--- src/rtl/popcount_expander.sv ---
`default_nettype none
// ============================================================================
//  Module      : popcount_expander
//  Description : Expands a 6-bit count (0..32, clamped above 32) into a
//                32-bit thermometer vector whose popcount equals the count.
//                Fully pipelined, fixed latency, valid/ready on both sides,
//                with a saturating counter of clamped inputs.
//  Revision    : 1.0 - initial release
// ============================================================================
module popcount_expander #(
    parameter int PIPE_STAGES = 3,
    parameter int SAT_CNT_W   = 8
) (
    input  logic                 clk,
    input  logic                 rst,
    input  logic                 in_valid,
    output logic                 in_ready,
    input  logic [5:0]           in_count,
    output logic                 out_valid,
    input  logic                 out_ready,
    output logic [31:0]          out_vec,
    output logic                 out_sat,
    output logic [SAT_CNT_W-1:0] sat_count
);

    localparam int c_last_stage = PIPE_STAGES - 1;

    // Reject unsupported pipeline depths at elaboration time
    generate
        if (PIPE_STAGES < 1 || PIPE_STAGES > 8) begin : g_bad_pipe_stages
            $error("popcount_expander: PIPE_STAGES must be within 1..8");
        end
    endgenerate

    logic [PIPE_STAGES-1:0] r_valid;
    logic [31:0]            r_vec [PIPE_STAGES];
    logic [PIPE_STAGES-1:0] r_sat;
    logic [SAT_CNT_W-1:0]   r_sat_count;

    logic [PIPE_STAGES-1:0] w_load;
    logic                   w_chain;
    logic                   w_in_sat;
    logic [5:0]             w_n;
    logic [31:0]            w_in_vec;
    logic                   w_accept;

    // Decode the incoming count into a clamped thermometer vector
    always_comb begin
        w_in_sat = (in_count > 6'd32);
        w_n      = w_in_sat ? 6'd32 : in_count;
        w_in_vec = '0;
        for (int i = 0; i < 32; i++) begin
            w_in_vec[i] = (i < int'(w_n));
        end
    end

    // Load enables, rippling back from the output: a stage may load when it is
    // empty or when its contents move on this cycle (the next stage loads, or
    // for the last stage, downstream pops it). A bubble therefore collapses.
    always_comb begin
        w_load  = '0;
        w_chain = out_ready;
        for (int k = PIPE_STAGES - 1; k >= 0; k--) begin
            w_load[k] = ~r_valid[k] | w_chain;
            w_chain   = w_load[k];
        end
    end

    assign in_ready = w_load[0];
    assign w_accept = in_valid & w_load[0];

    // Pipeline registers; data only captured when the source holds a valid item
    always_ff @(posedge clk) begin
        if (rst) begin
            r_valid <= '0;
            r_sat   <= '0;
            for (int k = 0; k < PIPE_STAGES; k++) begin
                r_vec[k] <= '0;
            end
        end else begin
            if (w_load[0]) begin
                r_valid[0] <= in_valid;
                if (in_valid) begin
                    r_vec[0] <= w_in_vec;
                    r_sat[0] <= w_in_sat;
                end
            end
            for (int k = 1; k < PIPE_STAGES; k++) begin
                if (w_load[k]) begin
                    r_valid[k] <= r_valid[k-1];
                    if (r_valid[k-1]) begin
                        r_vec[k] <= r_vec[k-1];
                        r_sat[k] <= r_sat[k-1];
                    end
                end
            end
        end
    end

    // Count clamped inputs at accept time, holding at all-ones
    always_ff @(posedge clk) begin
        if (rst) begin
            r_sat_count <= '0;
        end else if (w_accept && w_in_sat && (r_sat_count != '1)) begin
            r_sat_count <= r_sat_count + 1'b1;
        end
    end

    assign out_valid = r_valid[c_last_stage];
    assign out_vec   = r_vec[c_last_stage];
    assign out_sat   = r_sat[c_last_stage];
    assign sat_count = r_sat_count;

endmodule
`default_nettype wire

--- config.mk ---
export PLATFORM = ihp-sg13g2
export DESIGN_NAME = popcount_expander
export DESIGN_NICKNAME = d
export VERILOG_FILES = /design/src/rtl/popcount_expander.sv
export SDC_FILE = /design/constraint.sdc
export NUM_CORES = 1
export LEC_CHECK = 0
export BUFFER_PORTS_ARGS = -buffer_cell sg13g2_buf_2
export CORE_MARGIN = 25
export CORE_UTILIZATION = 40
export DETAILED_ROUTE_END_ITERATION = 8
export SYNTH_ARGS = -nofsm -noshare
export SYNTH_HDL_FRONTEND = slang
export SYNTH_SLANG_ARGS = --single-unit
export TNS_END_PERCENT = 50
--- constraint.sdc ---
create_clock -name clk -period 1.21 [get_ports clk]
set_input_delay 0.121 -clock clk [delete_from_list [all_inputs] [get_ports clk]]
set_output_delay 0.121 -clock clk [all_outputs]
set_load 0.02 [all_outputs]
==> run_results.csv, run 1 <==
group,metric,value,unit
status,status,"finished, violations left",
status,violations,"fanout limit",
place,place.gp.congestion,0.519,
timing,whs,22.8,ps
detailed_routing,drc,0,
cells_and_area,fin_util,49.9,%
synthesis,synth.cell_area,8930,µm²
setup_path,regToRegStartpoint,"r_valid[1]$_SDFFE_PP0P_",
pwr,p_clk_share,35.3,%
floorplanning,n_tap_cell,0,
setup_path,crit_arrival,1280,ps
synthesis,synth_flop_cell,"dfrbpq_1",
clock_tree,cts_sinks,110,
grt,overflow,0,
timing,setup_tns,0,ps
synthesis,synth.avg_cell_area,16.3,µm²
place,portBuffers,52,
grt,grt_pass1_wl,23.7,mm
hold_path,min-delay-path-class,"in -> reg",
synthesis,ys_ff_latch,110,
grt,grt_pass1_vias,3877,
grt,metal2_usage,13.0,%
clock_tree,cts_tree,"done",
timing,period_minus_slack,1120,ps
floorplanning,rows,39,
timing,worst_slew_pin_slew,233,ps
pwr,p_leak,740,nW
setup_path,required,1370,ps
synthesis,seq_area_frac_synth,60.3,%
detailed_routing,dr.first_iter.drc_count,172,
grt,gr-max-usage-layer,"Metal2",
timing,drv_slew,0,
setup_path,endpoint_kind,"flop",
timing,finalSetupViolCount,0,
timing,max_freq,894,MHz
pwr,power_frac_seq,60.6,%
setup_path,cp-start-kind,"flop",
synthesis,synth_most_common_cell,"dfrbpq_1",
synthesis,yosysTopAreaCellShare,60.3,%
timing,rsz0062_at_grt,"true",
pwr,power.density,771,nW/µm²
cells_and_area,final_cell_count_no_fill,716,
pwr,intPower,7.17,mW
timing,fin_crit_sh,92.4,%
setup_path,crit_fanout,8,
setup_path,crit_path_start,"r_valid[1]$_SDFFE_PP0P_",
grt,grtUsagemetal4,0,%
timing,hold_viol,0,
place,hpwl,11.7,mm
setup_path,path_cells,"nand3b_1 > a21oi_1 > buf_2 > buf_1 > nand2_1 > o21ai_1",
synthesis,synth_largest_area_cell,"dfrbpq_1",
setup_path,critical_path.endpoint,"r_vec[0][44]$_SDFFCE_PN0P_",
timing,drv_fanout,1,
setup_path,slowest_stage,"dfrbpq_1",
clock_tree,clk_latency,300,ps
grt,use_metal3,8.26,%
setup_path,critPathKind,"reg -> reg",
setup_path,r2r_cells,6,
place,placedCellCount,696,
clock_tree,cts_max_level,4,
setup_path,timing.rr.end,"r_vec[0][44]$_SDFFCE_PN0P_",
clock_tree,cts_root_buf,"buf_8",
setup_path,max_stage_delay,210,ps
grt,antenna_found_initial,0,
clock_tree,clkSlewWorstSetupHoldPaths,30,ps
clock_tree,clk_path_buf_depth,2,
setup_path,reg2reg_setup_slack,90,ps
detailed_routing,dr.pass1.iters,4,
detailed_routing,ant_nets,0,
floorplanning,ios,53,
floorplanning,die_area,39800,µm²
pwr,irDropWorstVdd,10600,µV
clock_tree,cts_buffers,17,
synthesis,synth.distinct_cells,26,
cells_and_area,antenna_cells,0,
run,cap_violations,0,
pwr,power.switching,1.26,mW
detailed_routing,via_per_inst,5.10,
floorplanning,die_h,199,µm
grt,grt_max_degree,17,
synthesis,yosysWarnings,1,
floorplanning,core_area,21900,µm²
floorplanning,initial_core_util,40.7,%
timing,fin_skew,6.12,ps
synthesis,synthTopCellsByCount,"110 x dfrbpq_1, 84 x o21ai_1, 78 x nand2_1",
cells_and_area,nNetsFinal,726,
cells_and_area,fillerInstances,1289,
pwr,combinationalPowerShare,4.1,%
grt,grt_use_total,5.19,%
cells_and_area,areaGrowthSynthToFinish,22.5,%
detailed_routing,vias,3650,
synthesis,syn_inst,547,
timing,maxSlewHeadroom,90.7,%
detailed_routing,wl_per_cell,20.6,µm
synthesis,synth.area.top_cells,"dfrbpq_1 60%, o21ai_1 8.5%, nand2_1 6.3%",
floorplanning,die_x,199,µm
pwr,netSwitchingFraction,15.0,%
detailed_routing,drt_wl_total,14.7,mm
cells_and_area,drive_gt1_share,12.0,%
-- registers in the layout (all words and copies together) (netlist names) --
register	cells
sat_count	8
r_sat	3
r_valid	3
r_vec	96
-- power by group through the flow --
stage / Combinational [mW] / Sequential [mW] / Clock [mW]
after floorplan: 0.224 / 5.15 / 0
after global placement: 0.334 / 5.16 / 0
after detailed placement: 0.341 / 5.16 / 0
after CTS: 0.342 / 5.12 / 3.05
after global routing: 0.394 / 5.12 / 3.19
final: 0.344 / 5.12 / 2.97
-- area by class of cell --
type / count / area (µm²) / area share (%)
Sequential cell: 110 / 5390 / 49.2
Multi-Input combinational cell: 296 / 2650 / 24.2
Timing Repair Buffer: 104 / 925 / 8.45
Tie cell: 110 / 798 / 7.29
Clock buffer: 17 / 749 / 6.85
Inverter: 77 / 419 / 3.83
Clock inverter: 2 / 10.9 / 0.0995
-- what timing repair did --
item	CTS	global route
setup buffers	0	1
hold endpoints to repair	0	0
resized for setup	0	1
setup endpoints to repair	0	27
hold buffers	0	0
-- layout by cell type, fill, tap and decap left out, drive strengths merged, types with 2 or more instances in the layout --
cell | synthesis | final
nor2 | 19 | 19
or2 | 2 | 2
buf | 63 | 121
tiehi | 1 | 110
mux2 | 4 | 4
a21oi | 23 | 23
and2 | 4 | 4
a21o | 5 | 5
nor4 | 2 | 2
o21ai | 84 | 84
inv | 77 | 79
nand4 | 5 | 5
nand2b | 3 | 3
nand3b | 2 | 2
nand2 | 78 | 78
nor2b | 6 | 6
nand3 | 36 | 36
a221oi | 6 | 6
dfrbpq | 110 | 110
or3 | 2 | 2
nor3 | 11 | 11
and4 | 3 | 3
-- worst max-delay path: cells and delay by family, from the launching register on --
| family | cells | cell delay (ps) |
|---|---|---|
| simple gates | 2 | 240 |
| flops | 1 | 210 |
| buf+inv | 2 | 320 |
| compound gates | 2 | 220 |
-- kinds of logic (layout without fill, tap and decap cells) --
| family | after synthesis | in the layout | synth area share [%] |
|---|---|---|---|
| AO/OA/AOI/OAI | 118 | 118 | 12.6 |
| multiplexers | 4 | 4 | 0.813 |
| flip-flops | 110 | 110 | 60.3 |
| AND/OR/NAND/NOR | 174 | 174 | 16.3 |
| buffers and inverters | 140 | 200 | 9.89 |
| other | 1 | 110 | 0.0813 |
-- worst min-delay path by stage --
stage,slack (ps),end,cells after the start,startpoint
after CTS,1,r_vec[0][31]$_SDFFCE_PN0P_,2,rst
after global routing,10,r_vec[0][31]$_SDFFCE_PN0P_,2,rst
final,20,r_vec[0][31]$_SDFFCE_PN0P_,2,rst
after detailed placement,280,r_vec[0][82]$_SDFFCE_PN0P_,2,r_vec[0][82]$_SDFFCE_PN0P_
after global placement,270,r_vec[0][79]$_SDFFCE_PN0P_,2,r_vec[0][79]$_SDFFCE_PN0P_
after floorplan,250,r_vec[0][1]$_SDFFCE_PN0P_,2,in_count[1]
-- metrics by stage --
step                      power, mW  worst slack [ps]  area [µm²]
after global routing           8.71             -14.7       10900
after CTS                      8.51              44.5       10900
after floorplan                5.37              95.0        9720
after global placement         5.49              67.8       10200
after detailed placement       5.50              59.0       10200
final                          8.43              91.6       10900
-- per-layer routing --
metal | share of wire [%] | wire length [µm]
Metal2 | 55 | 8080
Metal3 | 43 | 6360
Metal4 | 2.0 | 293
Metal5 | 0 | 0
(Power assumes the default switching activity.)
==> run 2: changes to the inputs <==
==> constraint.sdc (replaced) <==
create_clock -name clk -period 1.3 [get_ports clk]
set_input_delay 0.13 -clock clk [delete_from_list [all_inputs] [get_ports clk]]
set_output_delay 0.13 -clock clk [all_outputs]
set_load 0.1 [all_outputs]
==> run 2 against run 1 <==
Effect of this change:
- the run still ends with fanout limit unresolved
- global-route usage rose by 0.099 points
- register-to-register slack improved by 30 ps
- setup slack gained 31 ps
- final cell count grew 1.4%
- worst hold slack improved by 36 ps
- die area is the same
- routed wire length increased by 1.4%
- fmax decreased by 5.0%
- largest cell class unchanged
- largest power group unchanged
==> run_results.csv, run 2 (synthesized netlist as in run 1, its figures left out) <==
group,metric,value,unit
clock_tree,ctsResizeCount,0,
setup_path,timing.rr.end,"sat_count[5]$_SDFFE_PP0P_",
hold_path,min-delay-path-class,"in -> reg",
timing,fin_crit_sh,90.5,%
timing,finalSetupViolCount,0,
timing,period_minus_slack,1180,ps
setup_path,r2r_cells,6,
floorplanning,core_area,21900,µm²
clock_tree,cts_sinks,110,
setup_path,required,1470,ps
clock_tree,cts_root_buf,"buf_8",
floorplanning,die_x,199,µm
setup_path,path_cells,"and2_2 > a221oi_1 > buf_2 > buf_1 > and4_1 > a221oi_1",
timing,hold_viol,0,
timing,fin_skew,3.81,ps
clock_tree,clk_path_buf_depth,2,
hold_path,hold_path_depth,3,
clock_tree,cts_max_level,4,
grt,overflow,0,
pwr,irDropWorstVdd,27700,µV
timing,drv_fanout,1,
detailed_routing,via_per_inst,5.17,
detailed_routing,vias,3757,
hold_path,min_from,"in_valid",
detailed_routing,dr.first_iter.drc_count,134,
timing,max_freq,850,MHz
grt,antenna_found_initial,0,
setup_path,regToRegStartpoint,"r_valid[1]$_SDFFE_PP0P_",
place,hpwl,11.8,mm
setup_path,crit_fanout,8,
floorplanning,die_h,199,µm
cells_and_area,fin_util,50.0,%
hold_path,whs_endpoint,"r_valid[0]$_SDFFE_PP0P_",
cells_and_area,fillerInstances,1323,
detailed_routing,ant_nets,0,
place,place.gp.congestion,0.514,
floorplanning,rows,39,
setup_path,crit_buf_inv,2,
detailed_routing,dr.pass1.iters,4,
setup_path,endpoint_kind,"flop",
setup_path,critPathKind,"reg -> reg",
clock_tree,post_cts.repair.setup_buffers,0,
cells_and_area,drive_gt1_share,11.3,%
status,violations,"fanout limit",
cells_and_area,final_cell_mix,"110 x tiehi, 109 x dfrbpq_1, 84 x o21ai_1",
timing,rsz0062_at_grt,"false",
pwr,power.density,730,nW/µm²
grt,grt_pass1_vias,3908,
cells_and_area,antenna_cells,0,
setup_path,crit_arrival,1350,ps
timing,maxSlewHeadroom,90.6,%
run,cap_violations,0,
floorplanning,initial_core_util,40.7,%
timing,whs,58.9,ps
pwr,p_leak,730,nW
timing,setup_tns,0,ps
clock_tree,cts_tree,"done",
grt,grt_use_total,5.29,%
setup_path,slowest_stage,"a221oi_1",
place,portBuffers,52,
grt,grt_pass1_wl,24.2,mm
detailed_routing,drc,0,
cells_and_area,largest_reg_flops,96,
clock_tree,clk_latency,300,ps
cells_and_area,areaGrowthSynthToFinish,22.8,%
setup_path,max_stage_delay,210,ps
setup_path,crit_family,"simple AND/OR/NAND/NOR gates",
detailed_routing,wl_per_cell,20.6,µm
cells_and_area,final_common_cell,"tiehi",
floorplanning,die_area,39800,µm²
timing,worst_slew_pin_slew,235,ps
floorplanning,n_tap_cell,0,
grt,grt_max_degree,17,
clock_tree,clkSlewWorstSetupHoldPaths,30,ps
pwr,power,8.01,mW
floorplanning,ios,53,
setup_path,reg2reg_setup_slack,120,ps
detailed_routing,drt_wl_total,14.9,mm
timing,drv_slew,0,
setup_path,cp-start-kind,"flop",
status,status,"finished, violations left",
cells_and_area,top_register,"r_vec",
clock_tree,cts_buffers,17,
clock_tree,ctsHoldBuffers,0,
setup_path,cpMostUsedCell,"a221oi_1",
cells_and_area,nNetsFinal,723,
[run 2: cell count changes in the layout (fill, tap and decap cells not counted)]
cell | before | now
nand2_1 | 78 | 77
dfrbpq_2 | 0 | 1
buf_1 | 37 | 53
nand2_2 | 0 | 1
buf_8 | 4 | 1
dfrbpq_1 | 110 | 109
buf_2 | 63 | 60
[run 2: worst max-delay path by stage]
| stage | startpoint | to | slack [ps] | cells after the start |
|---|---|---|---|---|
| 6_report | r_valid[1]$_SDFFE_PP0P_ | sat_count[5]$_SDFFE_PP0P_ | 120 | 6 |
| 5_1_grt | r_valid[1]$_SDFFE_PP0P_ | r_vec[0][7]$_SDFFCE_PN0P_ | 20 | 6 |
| 4_1_cts | r_valid[1]$_SDFFE_PP0P_ | r_vec[0][17]$_SDFFCE_PN0P_ | 100 | 6 |
| 3_5_place_dp | r_valid[1]$_SDFFE_PP0P_ | r_vec[0][17]$_SDFFCE_PN0P_ | 120 | 6 |
| 3_3_place_gp | out_ready | r_vec[0][33]$_SDFFCE_PN0P_ | 150 | 7 |
| 2_1_floorplan | r_valid[2]$_SDFFE_PP0P_ | sat_count[6]$_SDFFE_PP0P_ | 60 | 5 |
[run 2: metrics by stage]
step,cell area (µm²),cells,worst slack (ps)
after detailed placement,10100,694,117
after global placement,10100,694,145
after floorplan,9730,656,60.2
after CTS,11000,726,100
final,11000,726,123
after global routing,11000,726,22.7
[run 2: routing by layer]
metal / GRT usage (%) / wire, µm
Metal2: 13.3 / 8070
Metal3: 8.28 / 6540
Metal4: 0.0786 / 330
Metal5: 0 / 0
[run 2: tightest hold or removal path, delay by kind of cell]
family,cells,cell delay (ps)
compound gates,1,60
buf+inv,2,130
[run 2: final cells by class]
| cell class | instances | area (µm²) | area share (%) |
|---|---|---|---|
| multi-input cells | 296 | 2660 | 24.2 |
| repair buffers | 101 | 849 | 7.74 |
| inverters | 77 | 419 | 3.82 |
| flip-flops and latches | 110 | 5390 | 49.1 |
| clock buffers | 30 | 844 | 7.69 |
| tie cells | 110 | 798 | 7.28 |
| clock inverters | 2 | 10.9 | 0.0993 |
[run 2: report_power, final]
group          internal (mW)  total (mW)  switching, mW
combinational         0.0954       0.341          0.246
clock                   1.96        2.91          0.951
sequential              4.72        4.76         0.0386
==> run 3: changes to the inputs <==
CAP_MARGIN = 20   (was unset)
REMOVE_ABC_BUFFERS = 1   (was unset)
SKIP_CTS_REPAIR_TIMING = 1   (was unset)
==> run 3 against run 2 <==
Effect of this change:
- the run still ends with fanout limit unresolved
- combinational power about the same
- die area unchanged
- non-clock buffer count is 1 higher
- final cell count down 1.7%
- sequential share of layout area grew 0.20 points
- final area is 0.45% lower
- setup slack improved by 8.7 ps
- sequential cell count stayed put
- largest power group unchanged
==> run_results.csv, run 3 (synthesized netlist as in run 1, its figures left out) <==
group,metric,value,unit
status,status,"finished, violations left",
status,violations,"fanout limit",
cells_and_area,top_register,"r_vec",
floorplanning,die_area,39800,µm²
grt,grt_use_total,5.05,%
cells_and_area,fillerInstances,1312,
clock_tree,cts_root_buf,"buf_8",
clock_tree,cts_tree,"done",
grt,grt_pass1_wl,23.2,mm
floorplanning,rows,39,
cells_and_area,areaGrowthSynthToFinish,22.2,%
cells_and_area,drive_gt1_share,12.0,%
detailed_routing,drt_wl_total,14.3,mm
timing,drv_fanout,1,
timing,drv_slew,0,
floorplanning,core_area,21900,µm²
grt,grt_max_degree,17,
pwr,p_leak,733,nW
grt,overflow,0,
timing,finalSetupViolCount,0,
timing,fin_ws,132,ps
floorplanning,n_tap_cell,0,
detailed_routing,wl_per_cell,20.0,µm
setup_path,max_stage_delay,210,ps
detailed_routing,dr.pass1.iters,4,
detailed_routing,via_per_inst,5.07,
setup_path,crit_arrival,1330,ps
detailed_routing,vias,3618,
cells_and_area,largest_reg_flops,96,
setup_path,crit_family,"buffers and inverters",
timing,fin_skew,7.89,ps
cells_and_area,nNetsFinal,724,
timing,max_freq,856,MHz
timing,whs,36.6,ps
timing,setup_tns,0,ps
floorplanning,die_h,199,µm
floorplanning,initial_core_util,40.7,%
place,dpl_worst_slack,104,ps
timing,worst_slew_pin_slew,286,ps
cells_and_area,multi_input_area,2660,µm²
setup_path,endpoint_kind,"flop",
timing,rsz0062_at_grt,"false",
pwr,power,7.86,mW
pwr,power.density,720,nW/µm²
cells_and_area,ff_latch_area,5390,µm²
timing,hold_viol,0,
setup_path,required,1460,ps
place,place.gp.congestion,0.506,
clock_tree,cts_sinks,110,
setup_path,path_cells,"nand3b_1 > o21ai_1 > buf_2 > buf_2 > nand3_1 > o21ai_1",
clock_tree,clk_path_buf_depth,2,
cells_and_area,final_cell_count_no_fill,714,
setup_path,crit_buf_inv,2,
grt,grt_pass1_vias,3806,
setup_path,slowest_stage,"dfrbpq_1",
cells_and_area,antenna_cells,0,
clock_tree,clk_latency,300,ps
detailed_routing,ant_nets,0,
clock_tree,cts_buffers,17,
cells_and_area,final_cell_mix,"110 x dfrbpq_1, 110 x tiehi, 84 x o21ai_1",
setup_path,reg2reg_setup_slack,130,ps
clock_tree,clkSlewWorstSetupHoldPaths,30,ps
timing,period_minus_slack,1170,ps
place,portBuffers,52,
clock_tree,cts_max_level,4,
hold_path,min-delay-path-class,"in -> reg",
place,placedCellCount,695,
setup_path,crit_fanout,8,
place,hpwl,11.5,mm
setup_path,cp-start-kind,"flop",
detailed_routing,drc,0,
timing,fin_crit_sh,89.9,%
run,cap_violations,0,
floorplanning,ios,53,
grt,antenna_found_initial,0,
detailed_routing,dr.first_iter.drc_count,136,
floorplanning,die_x,199,µm
pwr,irDropWorstVdd,10200,µV
setup_path,critPathKind,"reg -> reg",
timing,maxSlewHeadroom,88.6,%
run 3: cell types whose count changed in the layout (fill, tap and decap cells not counted):
cell      delta
buf_1       -17
buf_2        +3
buf_8        +2
a21oi_1      -1
a21oi_2      +1
dfrbpq_1     +1
dfrbpq_2     -1
nand2_1      +1
nand2_2      -1
run 3: area by class of cell:
| type | instances | area share (%) |
|---|---|---|
| flip-flops and latches | 110 | 49.4 |
| multi-input cells | 296 | 24.3 |
| repair buffers | 102 | 8.19 |
| tie cells | 110 | 7.31 |
| clock buffers | 17 | 6.86 |
| inverters | 77 | 3.84 |
| clock inverters | 2 | 0.0997 |
run 3: final timing paths:
check,from,end,depth (start not counted)
min,rst,sat_count[7]$_SDFFE_PP0P_,2
min reg2reg,r_vec[0][94]$_SDFFCE_PN0P_,r_vec[0][94]$_SDFFCE_PN0P_,2
max reg2reg,r_valid[1]$_SDFFE_PP0P_,r_vec[0][20]$_SDFFCE_PN0P_,6
max,r_valid[1]$_SDFFE_PP0P_,r_vec[0][20]$_SDFFCE_PN0P_,6
run 3: per-stage QoR:
step	cell area (µm²)	util, %
after floorplan	9260	-
after global placement	10100	46.3
after detailed placement	10100	46.3
after CTS	10900	49.7
after global routing	10900	49.8
final	10900	49.8
run 3: power breakdown:
group	switching, mW	internal [mW]	total, mW
combinational	0.243	0.101	0.344
sequential	0.0376	4.72	4.76
clock	0.912	1.85	2.76
run 3: worst register-to-register path, delay by kind of cell (launching register included):
kind / cells / stage delay, ps
simple gates: 2 / 290
flops: 1 / 210
compound gates: 2 / 240
buf+inv: 2 / 300
run 3: layer usage:
metal / routed length (µm) / up-vias / GRT usage (%)
Metal4: 132 / 0 / 0
Metal1: - / 2067 / -
Metal3: 6050 / 34 / 7.80
Metal2: 8080 / 1517 / 13.0
Metal5: 0 / - / 0
